==> src/rtl/fetch_stage_pkg.sv <==
// Shared definitions for the RV32I fetch stage: bubble encoding, reset PC
// and the fetch request FSM states.
package fetch_stage_pkg;

  localparam logic [31:0] NOP_INSTR_DEFAULT = 32'h0000_0013;
  localparam logic [31:0] RESET_PC_DEFAULT  = 32'h0000_0000;

  typedef enum logic [1:0] {
    IDLE      = 2'd0,
    WAIT      = 2'd1,
    WAIT_KILL = 2'd2
  } fetch_state_e;

endpackage

==> src/rtl/fetch_stage_skid_buffer.sv <==
// One-entry {instr, pc} holding register that parks a fetch response
// while decode is stalled.
module fetch_skid_buffer
  import fetch_stage_pkg::*;
(
  input  logic        clk,
  input  logic        rst,
  input  logic        load,
  input  logic        clear,
  input  logic [31:0] wr_instr,
  input  logic [31:0] wr_pc,
  output logic        valid,
  output logic [31:0] instr,
  output logic [31:0] pc
);

  // Clear wins over load so a kill can never leave a stale entry behind.
  always_ff @(posedge clk or posedge rst) begin
    if (rst) begin
      valid <= 1'b0;
      instr <= '0;
      pc    <= '0;
    end else if (clear) begin
      valid <= 1'b0;
    end else if (load) begin
      valid <= 1'b1;
      instr <= wr_instr;
      pc    <= wr_pc;
    end
  end

endmodule

==> src/rtl/fetch_stage.sv <==
// RV32I fetch stage: fetch PC, single-outstanding instruction memory
// requests, skid buffer for stalled responses and the IF/ID register.
module fetch_stage
  import fetch_stage_pkg::*;
#(
  parameter logic [31:0] RESET_PC  = RESET_PC_DEFAULT,
  parameter logic [31:0] NOP_INSTR = NOP_INSTR_DEFAULT
) (
  input  logic        clk,
  input  logic        rst,
  output logic        imem_req,
  output logic [31:0] imem_addr,
  input  logic        imem_rvalid,
  input  logic [31:0] imem_rdata,
  input  logic        StallD,
  input  logic        FlushD,
  input  logic        PCSrcE,
  input  logic [31:0] PCTargetE,
  output logic [31:0] InstrD,
  output logic [31:0] PCD,
  output logic [31:0] PCPlus4D,
  output logic        ValidD
);

  fetch_state_e state, state_next;
  logic [31:0]  pc_f, pc_req;
  logic         kill, rsp_live, issue;
  logic         buf_valid, buf_load, buf_clear;
  logic [31:0]  buf_instr, buf_pc;

  assign kill     = PCSrcE | FlushD;
  assign rsp_live = (state == WAIT) && imem_rvalid;

  // A live response under stall goes to the skid buffer, so no new
  // request may be issued in that cycle.
  always_comb begin
    issue = 1'b0;
    if (!rst && (state == IDLE || imem_rvalid) && !kill && !buf_valid
        && !(rsp_live && StallD))
      issue = 1'b1;
  end

  assign imem_req  = issue;
  assign imem_addr = pc_f;

  always_comb begin
    state_next = state;
    if (kill) begin
      if (state != IDLE && !imem_rvalid) state_next = WAIT_KILL;
      else                               state_next = IDLE;
    end else if (issue) begin
      state_next = WAIT;
    end else if (imem_rvalid) begin
      state_next = IDLE;
    end
  end

  always_ff @(posedge clk or posedge rst) begin
    if (rst) state <= IDLE;
    else     state <= state_next;
  end

  always_ff @(posedge clk or posedge rst) begin
    if (rst) begin
      pc_f   <= RESET_PC;
      pc_req <= '0;
    end else if (PCSrcE) begin
      pc_f <= PCTargetE;
    end else if (issue) begin
      pc_req <= pc_f;
      pc_f   <= pc_f + 32'd4;
    end
  end

  assign buf_load  = rsp_live && StallD && !kill;
  assign buf_clear = kill || (buf_valid && !StallD);

  fetch_skid_buffer u_skid (
    .clk      (clk),
    .rst      (rst),
    .load     (buf_load),
    .clear    (buf_clear),
    .wr_instr (imem_rdata),
    .wr_pc    (pc_req),
    .valid    (buf_valid),
    .instr    (buf_instr),
    .pc       (buf_pc)
  );

  // A redirect without flush still discards the buffered and arriving
  // words, since both are younger than the mispredicted path.
  always_ff @(posedge clk or posedge rst) begin
    if (rst) begin
      InstrD   <= NOP_INSTR;
      PCD      <= '0;
      PCPlus4D <= '0;
      ValidD   <= 1'b0;
    end else if (FlushD) begin
      InstrD <= NOP_INSTR;
      ValidD <= 1'b0;
    end else if (StallD) begin
      ValidD <= ValidD;
    end else if (PCSrcE) begin
      InstrD <= NOP_INSTR;
      ValidD <= 1'b0;
    end else if (buf_valid) begin
      InstrD   <= buf_instr;
      PCD      <= buf_pc;
      PCPlus4D <= buf_pc + 32'd4;
      ValidD   <= 1'b1;
    end else if (rsp_live) begin
      InstrD   <= imem_rdata;
      PCD      <= pc_req;
      PCPlus4D <= pc_req + 32'd4;
      ValidD   <= 1'b1;
    end else begin
      InstrD <= NOP_INSTR;
      ValidD <= 1'b0;
    end
  end

endmodule

==> config.mk <==
export PLATFORM = ihp-sg13g2
export DESIGN_NAME = fetch_stage
export DESIGN_NICKNAME = d
export VERILOG_FILES = /design/src/rtl/fetch_stage_pkg.sv /design/src/rtl/fetch_stage_skid_buffer.sv /design/src/rtl/fetch_stage.sv
export SDC_FILE = /design/constraint.sdc
export NUM_CORES = 1
export LEC_CHECK = 0
export BUFFER_PORTS_ARGS = -buffer_cell sg13g2_buf_4
export CAP_MARGIN = 20
export CORE_AREA = 25 25 279 257
export CTS_CLUSTER_DIAMETER = 200
export DETAILED_ROUTE_END_ITERATION = 12
export DIE_AREA = 0 0 304 282
export GPL_TIMING_DRIVEN = 0
export PLACE_DENSITY = 0.61
export SLEW_MARGIN = 20
export SYNTH_ARGS = -nofsm -noshare
export SYNTH_HDL_FRONTEND = slang
export SYNTH_HIERARCHICAL = 1
export SYNTH_SLANG_ARGS = --single-unit
==> constraint.sdc <==
create_clock -name clk -period 4.2 [get_ports clk]
set_input_delay 0.63 -clock clk [delete_from_list [all_inputs] [get_ports clk]]
set_output_delay 0.63 -clock clk [all_outputs]
set_load 0.02 [all_outputs]
==> run_results.csv, run 1 <==
group,metric,value,unit
status,status,"finished, final reports clean",
setup_path,worstPathMaxFanout,8,
place,place.detailed.hpwl,41220,um
place,placed_cell_area,0.02364,mm^2
detailed_routing,wirelength,50750,um
place,gp_weighted_congestion,0.5355,
setup_path,critical_path.endpoint_type,"flip-flop",
clock_tree,cts.repair_timing.setup_buffer_count,0,
power,power.switching_fraction,0.1921,
grt,first_global_vias,9392,
grt,largest_net_degree_at_the_start_of_global_routing,9,
setup_path,timing.critical_path.required,4.37,ns
timing,layout_worst_path_cycle_share,0.9163,
clock_tree,cts_buffer_depth,3,
layout,post-route-cell-area,0.02535,mm^2
clock_tree,ctsHoldBuffers,0,
clock_tree,cts.repair.resized,0,
synthesis,yosysWarnings,4,
worst_hold_path,hold_path_startpoint,"PCD[22]",
layout,num_antenna_cells,0,
timing,setup_violations,0,
timing,drv_fanout,0,
power,clkPwrFrac,0.327,
timing,unrepaired_setup_endpoints_after_global_routing,"false",
timing,maxClockFrequency,0.2598,GHz
die,floorplan.rows,60,
die,die_w,304,um
worst_hold_path,min_path_type,"reg2reg",
die,io_pins,200,
synthesis,syn_inst,1014,
power,worst_ir_drop_vdd,0.01245,V
worst_hold_path,timing.hold.worst_path_depth,2,
setup_path,ff2ff_path_depth,19,
timing,finalHoldViolCount,0,
power,pwr_density_cell,236.7,mW/mm^2
detailed_routing,routed_vias,8453,
grt,antenna_found_initial,0,
die,area_inside_the_core_boundary,0.05748,mm^2
setup_path,path_class,"reg2reg",
setup_path,regToRegSetupSlack,0.35,ns
power,power_report.internal_total,4.844,mW
die,num_tap_cells,0,
layout,final_core_util,0.4410,
setup_path,reg2reg_to,"u_skid/instr[2]",
layout,post_route_cells_drive_above_1_share,0.2300,
grt,global_route.usage.total,0.07705,
synthesis,synth_area,0.02008,mm^2
place,port-buffer-count,198,
worst_hold_path,worst_hold_path.endpoint,"PCD[22]",
flow_run,cap_violations,0,
die,design.die.area,0.08573,mm^2
layout,area.growth.synth_to_final,26.22,%
layout,finalNetCount,1416,
synthesis,synth_seq_cells,226,
layout,layout.cells.most_common,"dfrbpq_1",
clock_tree,clk_pin_slew_worst_paths,0.03,ns
die,chipHeight,282,um
layout,layout.cells.most_common_list,"226 x dfrbpq_1, 208 x buf_4, 154 x mux2_1",
clock_tree,worst_skew_pair.late_latency,0.30,ns
timing,finalCriticalPeriod,3.849,ns
synthesis,mappedNetlistNets,1084,
timing,finClkSkew,0.007876,ns
timing,relative_max_transition_margin,0.7595,
timing,holdWs,0.2823,ns
detailed_routing,post_drt_wl_per_cell,37.64,um
grt,grt_first_pass_wirelength,74370,um
detailed_routing,remaining_drc_errors,0,
setup_path,worst_ep_arrival_time,4.02,ns
clock_tree,ctsHtreeMaxLevel,3,
timing,timing_worst_slew_pin_value,0.6031,ns
grt,global_route_overflow,0,
synthesis,sequential_element_share_of_the_synthesized_area,0.5513,
power,leakagePower,2204,nW
synthesis,postSynthAreaPerCell,19.81,um^2
clock_tree,clock_sink_count,226,
power,logic_gate_share_of_total_power,0.116,
synthesis,yosys_most_used_dff,"dfrbpq_1",
clock_tree,cts_buffers,38,
power,net-switching-power,1.153,mW
detailed_routing,ant_nets,0,
synthesis,netlist-cell-type-count,39,
timing,timing_max_transition_violations_final,0,
power,total_power,5.999,mW
power,share_seq_of_total_power,0.557,
setup_path,critPathLaunchType,"flip-flop",
die,start_util,0.3494,
clock_tree,tritoncts,"built",
timing,setup_tns,0,ns
clock_tree,cts-root-buf,"buf_8",
setup_path,timing.rr.start,"u_skid/valid",
detailed_routing,detail_route.first_pass.iterations,4,
detailed_routing,via_per_inst,6.271,
detailed_routing,drtIter0Drc,401,
[Yosys cell counts, types with 7 or more instances]
cell type  number  area, um^2
dfrbpq_1      226       11070
mux2_1        154        2794
nand2_1       105       762.0
o21ai_1        93       843.7
inv_1          58       315.7
a22oi_1        40       433.9
a21oi_1        34       308.4
nand3_1        32       290.3
buf_2          29       263.1
buf_1          25       181.4
nand2b_1       22       199.6
nor2_1         21       152.4
nor2b_1        17       154.2
xnor2_1        15       217.7
nand4_1        14       152.4
nor3_1         14       127.0
a21o_1         13       165.1
and2_1         12       108.9
xor2_1         12       174.2
buf_4          10       145.2
buf_8           9       212.3
and4_1          8       116.1
buf_16          7       317.5
[cells by family after synthesis]
logic type             share of synthesized area
AO/OA/AOI/OAI                            0.08865
XOR/XNOR                                 0.01952
buffers and inverters                    0.07183
flip-flops                                0.5513
multiplexers                              0.1401
AND/OR/NAND/NOR                           0.1286
[worst max-delay path, cell delays in order, from the launching register on]
cell and delay (ns):
dfrbpq_1 0.24, buf_8 0.11, buf_1 0.20, buf_4 0.17, buf_1 0.21, buf_2 0.17, buf_1 0.20, buf_2 0.17
buf_1 0.22, buf_4 0.17, buf_1 0.22, buf_2 0.17, buf_1 0.21, a21o_1 0.18, nor2b_2 0.04, buf_8 0.08
buf_1 0.38, buf_16 0.18, buf_1 0.21, mux2_1 0.19
[flip-flops by register name, summed over array words and instances (netlist names)]
| register | flops |
|---|---|
| pc_req | 32 |
| InstrD | 32 |
| u_skid/instr | 32 |
| state | 2 |
| imem_addr | 32 |
| PCPlus4D | 30 |
| ValidD | 1 |
| u_skid/valid | 1 |
| PCD | 32 |
| u_skid/pc | 32 |
[through the flow]
step           setup slack (ns)  cells
2_1_floorplan            0.6224   1014
4_1_cts                  0.2809   1348
6_report                 0.3515   1348
3_3_place_gp            -0.8143   1212
5_1_grt                 0.06534   1348
3_5_place_dp             0.3244   1306
[layer usage]
| layer | track usage | wire, um | vias up |
|---|---|---|---|
| Metal1 | - | - | 4357 |
| Metal2 | 0.1780 | 25150 | 4004 |
| Metal3 | 0.1323 | 24380 | 92 |
| Metal4 | 0.002320 | 1211 | 0 |
| Metal5 | 0 | 0 | - |
[cell type report]
class	instances	area, um^2
inverter	59	323.0
fill	3363	32130
clock buffer	42	1709
sequential	226	11070
timing repair buffer	292	3556
multi-input combinational	649	7570
buffer	80	1119
[worst max path at each step]
stage / slack, ns / startpoint / to / cells after the start
6_report: 0.35 / u_skid/valid / u_skid/instr[2] / 19
2_1_floorplan: 0.62 / rst / InstrD[0] / 1
5_1_grt: 0.07 / u_skid/valid / u_skid/instr[29] / 19
3_3_place_gp: -0.81 / rst / PCD[23] / 2
4_1_cts: 0.28 / u_skid/valid / u_skid/instr[26] / 19
3_5_place_dp: 0.32 / u_skid/valid / u_skid/instr[2] / 19
[power groups by stage]
stage	Combinational, mW	Sequential [mW]	Clock (mW)
2_1_floorplan	0.314	3.40	0
3_3_place_gp	0.684	3.39	0
3_5_place_dp	0.705	3.37	0
4_1_cts	0.708	3.35	1.99
5_1_grt	0.762	3.37	2.06
6_report	0.696	3.34	1.96
Power figures use the tool's default switching activity.
==> inputs of run 2 (changes only) <==
--- a/config.mk
+++ b/config.mk
@@ -12,7 +12,7 @@
 export DETAILED_ROUTE_END_ITERATION = 12
 export DIE_AREA = 0 0 304 282
 export GPL_TIMING_DRIVEN = 0
-export PLACE_DENSITY = 0.61
+export PLACE_DENSITY = 0.63
 export SLEW_MARGIN = 20
 export SYNTH_ARGS = -nofsm -noshare
 export SYNTH_HDL_FRONTEND = slang
==> constraint.sdc (replaced) <==
create_clock -name clk -period 3.3 [get_ports clk]
set_input_delay 0.495 -clock clk [delete_from_list [all_inputs] [get_ports clk]]
set_output_delay 0.495 -clock clk [all_outputs]
set_load 0.02 [all_outputs]
==> run_results.csv, run 2 (same netlist as run 1, synthesis figures left out) <==
group,metric,value,unit
setup_path,timing.critical_path.required,3.48,ns
worst_hold_path,min_path_type,"reg2reg",
setup_path,buf_inv_on_cp,16,
power,leakagePower,2211,nW
power,pwr_density_cell,302.1,mW/mm^2
grt,antenna_found_initial,0,
setup_path,critical_path.endpoint_type,"flip-flop",
clock_tree,cts_buffers,38,
grt,largest_net_degree_at_the_start_of_global_routing,9,
layout,post_route_cells_drive_above_1_share,0.2376,
clock_tree,ctsHtreeMaxLevel,3,
setup_path,critPathLaunchType,"flip-flop",
clock_tree,cts_buffer_depth,3,
detailed_routing,wirelength,51090,um
timing,timing_worst_slew_pin_value,0.4396,ns
layout,area.growth.synth_to_final,26.30,%
detailed_routing,wl_metal4,786,um
die,design.die.area,0.08573,mm^2
setup_path,path_class,"reg2reg",
layout,fillers,3344,
grt,global_route_overflow,0,
layout,final_core_util,0.4413,
timing,setup_tns,0,ns
clock_tree,cts-root-buf,"buf_8",
clock_tree,tritoncts,"built",
die,io_pins,200,
timing,setup_violations,0,
timing,unrepaired_setup_endpoints_after_global_routing,"false",
grt,grt_first_pass_wirelength,73840,um
setup_path,critical-path-top-cell-by-count,"buf_2",
power,total_power,7.662,mW
timing,timing_max_transition_violations_final,0,
place,placed_cell_area,0.02363,mm^2
clock_tree,worst_skew_pair.late_latency,0.30,ns
detailed_routing,ant_nets,0,
setup_path,worstPathMaxFanout,8,
die,floorplan.rows,60,
detailed_routing,post_drt_wl_per_cell,37.93,um
clock_tree,ctsHoldBuffers,0,
detailed_routing,detail_route.first_pass.iterations,4,
setup_path,regToRegSetupSlack,0.28,ns
timing,relative_max_transition_margin,0.8247,
detailed_routing,routed-wl-metal3,24230,um
layout,post-route-cell-area,0.02537,mm^2
worst_hold_path,timing.hold.worst_path_depth,2,
timing,layout_worst_path_cycle_share,0.9158,
status,status,"finished, final reports clean",
place,port-buffer-count,198,
layout,layout.cells.most_common_list,"226 x dfrbpq_1, 209 x buf_4, 154 x mux2_1",
setup_path,ff2ff_path_depth,19,
timing,finalCriticalPeriod,3.022,ns
setup_path,timing.rr.start,"u_skid/valid",
setup_path,timing.critical_path.slowest_stage_cell,"dfrbpq_1",
detailed_routing,drtIter0Drc,487,
grt,global_route.usage.total,0.07661,
die,start_util,0.3494,
grt,first_global_vias,9298,
detailed_routing,routed_vias,8545,
setup_path,worst_ep_arrival_time,3.20,ns
clock_tree,clk_pin_slew_worst_paths,0.03,ns
timing,finClkSkew,0.009513,ns
die,num_tap_cells,0,
timing,drv_fanout,0,
die,chipHeight,282,um
worst_hold_path,worst_hold_path.endpoint,"PCPlus4D[17]",
place,place.detailed.hpwl,41310,um
timing,finalHoldViolCount,0,
die,die_w,304,um
power,worst_ir_drop_vdd,0.003093,V
detailed_routing,wl_metal2,26070,um
setup_path,reg2reg_to,"u_skid/instr[12]",
setup_path,worst_path_depth,19,
setup_path,cpPeakStageDelay,0.24,ns
layout,layout.cells.most_common,"dfrbpq_1",
setup_path,cp_cell_sequence,"buf_8 > buf_2 > buf_4 > buf_2 > buf_2 > buf_2 > buf_2 > buf_2 > buf_4 > buf_2 > buf_2 > buf_2 > a21o_1 > nor2b_2 > buf_8 > buf_4 > buf_16 > buf_1 > mux2_1",
place,gp_weighted_congestion,0.5444,
timing,maxClockFrequency,0.3309,GHz
die,area_inside_the_core_boundary,0.05748,mm^2
detailed_routing,via_per_inst,6.344,
flow_run,cap_violations,0,
detailed_routing,remaining_drc_errors,0,
place,pre_cts_worst_setup_slack,-0.6205,ns
worst_hold_path,hold_path_startpoint,"PCPlus4D[17]",
clock_tree,clock_sink_count,226,
layout,finalNetCount,1415,
setup_path,path_delay_family,"buffers and inverters",
layout,num_antenna_cells,0,
timing,finalWorstSetupSlack,0.2778,ns
run 2: power breakdown:
group / total, mW / switching [mW] / internal (mW)
Combinational: 0.888 / 0.456 / 0.431
Clock: 2.52 / 0.868 / 1.65
Sequential: 4.25 / 0.170 / 4.08
Total: 7.66 / 1.49 / 6.17
run 2: how the worst max path moves through the flow:
stage | startpoint | to | slack, ns
global placement | rst | InstrD[1] | 0.43
detailed placement | u_skid/valid | u_skid/instr[25] | -0.62
finish | u_skid/valid | u_skid/instr[12] | 0.28
CTS | u_skid/valid | u_skid/instr[2] | 0.06
global route | u_skid/valid | u_skid/instr[23] | 0.08
floorplan | rst | InstrD[0] | 1.20
run 2: cell type report:
class	count	area [um^2]	area share
buffer	80	1119	0.04413
multi-input combinational	649	7570	0.2984
inverter	59	324.8	0.01280
timing repair buffer	291	3571	0.1408
sequential	226	11070	0.4365
clock buffer	42	1709	0.06738
run 2: what timing repair did:
action,4_1_cts,5_1_grt
setup buffers,0,0
pin swaps,0,0
endpoints found under the setup margin,62,48
gates resized for setup,7,3
run 2: stage by stage:
step | cells | hold WS [ns]
after CTS | 1347 | 0.2877
after detailed placement | 1305 | 0.2807
final | 1347 | 0.2832
after global placement | 1212 | 0.2753
after floorplan | 1014 | 0.2722
after global routing | 1347 | 0.2993
run 2: tightest hold or removal path, stage by stage (launching register included):
cell and delay [ns]:
dfrbpq_1 0.18, nand2_1 0.04, o21ai_1 0.04
run 2: routing by layer:
| layer | share of wire | global-route usage | vias up |
|---|---|---|---|
| Metal1 | - | - | 4356 |
| Metal2 | 0.51 | 0.1800 | 4067 |
| Metal3 | 0.47 | 0.1303 | 122 |
| Metal4 | 0.015 | 0.0008885 | 0 |
| Metal5 | 0 | 0 | - |
==> inputs of run 3 (changes only) <==
--- a/config.mk
+++ b/config.mk
@@ -12,7 +12,6 @@
 export DETAILED_ROUTE_END_ITERATION = 12
 export DIE_AREA = 0 0 304 282
 export GPL_TIMING_DRIVEN = 0
-export PLACE_DENSITY = 0.63
 export SLEW_MARGIN = 20
 export SYNTH_ARGS = -nofsm -noshare
 export SYNTH_HDL_FRONTEND = slang
==> run_results.csv, run 3 (same netlist as run 1, synthesis figures left out) <==
group,metric,value,unit
power,worst_ir_drop_vdd,0.005277,V
die,floorplan.rows,60,
grt,global_route_overflow,0,
die,area_inside_the_core_boundary,0.05748,mm^2
timing,setup_violations,0,
clock_tree,worst_skew_pair.late_latency,0.29,ns
timing,drv_fanout,0,
detailed_routing,detail_route.first_pass.iterations,5,
die,design.die.area,0.08573,mm^2
layout,layout.cells.most_common_list,"226 x dfrbpq_1, 209 x buf_4, 154 x mux2_1",
timing,timing_worst_slew_pin_value,0.4360,ns
setup_path,ff2ff_path_depth,19,
grt,global_route.usage.total,0.07578,
timing,relative_max_transition_margin,0.8261,
layout,regArea,0.01107,mm^2
setup_path,worstPathMaxFanout,8,
place,port-buffer-count,198,
detailed_routing,wirelength,50280,um
grt,first_global_vias,9215,
clock_tree,clk_pin_slew_worst_paths,0.03,ns
power,total_power,7.631,mW
clock_tree,cts-root-buf,"buf_8",
detailed_routing,routed_vias,8540,
timing,finalCriticalPeriod,3.076,ns
setup_path,critPathLaunchType,"flip-flop",
detailed_routing,drtIter0Drc,459,
timing,layout_worst_path_cycle_share,0.9320,
layout,post_route_cells_drive_above_1_share,0.2365,
grt,antenna_found_initial,0,
flow_run,cap_violations,0,
layout,finalNetCount,1417,
layout,final_core_util,0.4415,
setup_path,worst_ep_arrival_time,3.24,ns
die,start_util,0.3494,
timing,unrepaired_setup_endpoints_after_global_routing,"false",
die,io_pins,200,
layout,num_antenna_cells,0,
detailed_routing,post_drt_wl_per_cell,37.27,um
worst_hold_path,min_path_type,"reg2reg",
clock_tree,cts.repair_timing.setup_buffer_count,0,
detailed_routing,remaining_drc_errors,0,
detailed_routing,via_per_inst,6.331,
clock_tree,cts_buffers,38,
layout,multi_input_gate_area_in_the_final_layout,0.007570,mm^2
timing,timing_max_transition_violations_final,0,
layout,layout.cells.most_common,"dfrbpq_1",
place,place.detailed.hpwl,41080,um
clock_tree,tritoncts,"built",
status,status,"finished, final reports clean",
die,chipHeight,282,um
detailed_routing,ant_nets,0,
timing,finalHoldViolCount,0,
worst_hold_path,timing.hold.worst_path_depth,2,
power,leakagePower,2209,nW
power,pwr_density_cell,300.7,mW/mm^2
timing,finClkSkew,0.01057,ns
grt,grt_first_pass_wirelength,73140,um
grt,largest_net_degree_at_the_start_of_global_routing,9,
layout,post-route-cell-area,0.02538,mm^2
setup_path,critical_path.endpoint_type,"flip-flop",
layout,fillers,3335,
place,gp_weighted_congestion,0.5456,
die,num_tap_cells,0,
clock_tree,ctsHtreeMaxLevel,3,
setup_path,timing.critical_path.required,3.47,ns
setup_path,path_class,"reg2reg",
place,placed_cell_area,0.02365,mm^2
die,die_w,304,um
clock_tree,cts_buffer_depth,3,
layout,area.growth.synth_to_final,26.36,%
timing,maxClockFrequency,0.3251,GHz
clock_tree,clock_sink_count,226,
## run 3: power breakdown
group	total, mW	internal, mW	switching, mW
Clock	2.49	1.65	0.839
Combinational	0.883	0.432	0.451
Sequential	4.26	4.08	0.172
## run 3: layout make-up
class,instances,area share
sequential,226,0.4363
clock buffer,42,0.06735
multi-input combinational,649,0.2983
buffer,80,0.04411
timing repair buffer,293,0.1412
inverter,59,0.01280
## run 3: worst max-delay path: stages, from the launching register on
cell and delay (ns):
dfrbpq_1 0.24, buf_8 0.11, buf_1 0.21, buf_4 0.18, buf_2 0.15, buf_2 0.13
buf_2 0.15, buf_2 0.14, buf_2 0.16, buf_4 0.14, buf_2 0.15, buf_2 0.13
buf_2 0.15, a21o_1 0.15, nor2b_2 0.04, buf_8 0.08, buf_4 0.15, buf_16 0.11
buf_1 0.19, mux2_1 0.19
## run 3: layer usage
layer / GRT usage / wire length, um
Metal2: 0.1789 / 25550
Metal3: 0.1289 / 23830
Metal4: 0 / 898
Metal5: 0 / 0
## run 3: path summary, 6_finish.rpt
check,startpoint,to,slack (ns)
max,u_skid/valid,u_skid/instr[11],0.22
min,PCD[18],PCD[18],0.28
max reg2reg,u_skid/valid,u_skid/instr[11],0.22
min reg2reg,PCD[18],PCD[18],0.28
max in group asynchronous,rst,PCD[8],1.86
min in group asynchronous,rst,u_skid/pc[1],0.57
## run 3: metrics by stage
stage | worst slack, ns | setup TNS, ns | std cells | hold WS [ns]
after floorplan | 1.201 | 0 | 1014 | 0.2722
after global placement | 0.4273 | 0 | 1212 | 0.2753
after detailed placement | -0.5878 | -29.30 | 1307 | 0.2783
after CTS | 0.01266 | 0 | 1349 | 0.2863
after global routing | 0.04330 | 0 | 1349 | 0.2958
final | 0.2245 | 0 | 1349 | 0.2803
## run 3: what timing repair did
action,in CTS,in global routing
gates resized for setup,6,3
endpoints found under the setup margin,62,48
hold buffers,0,0
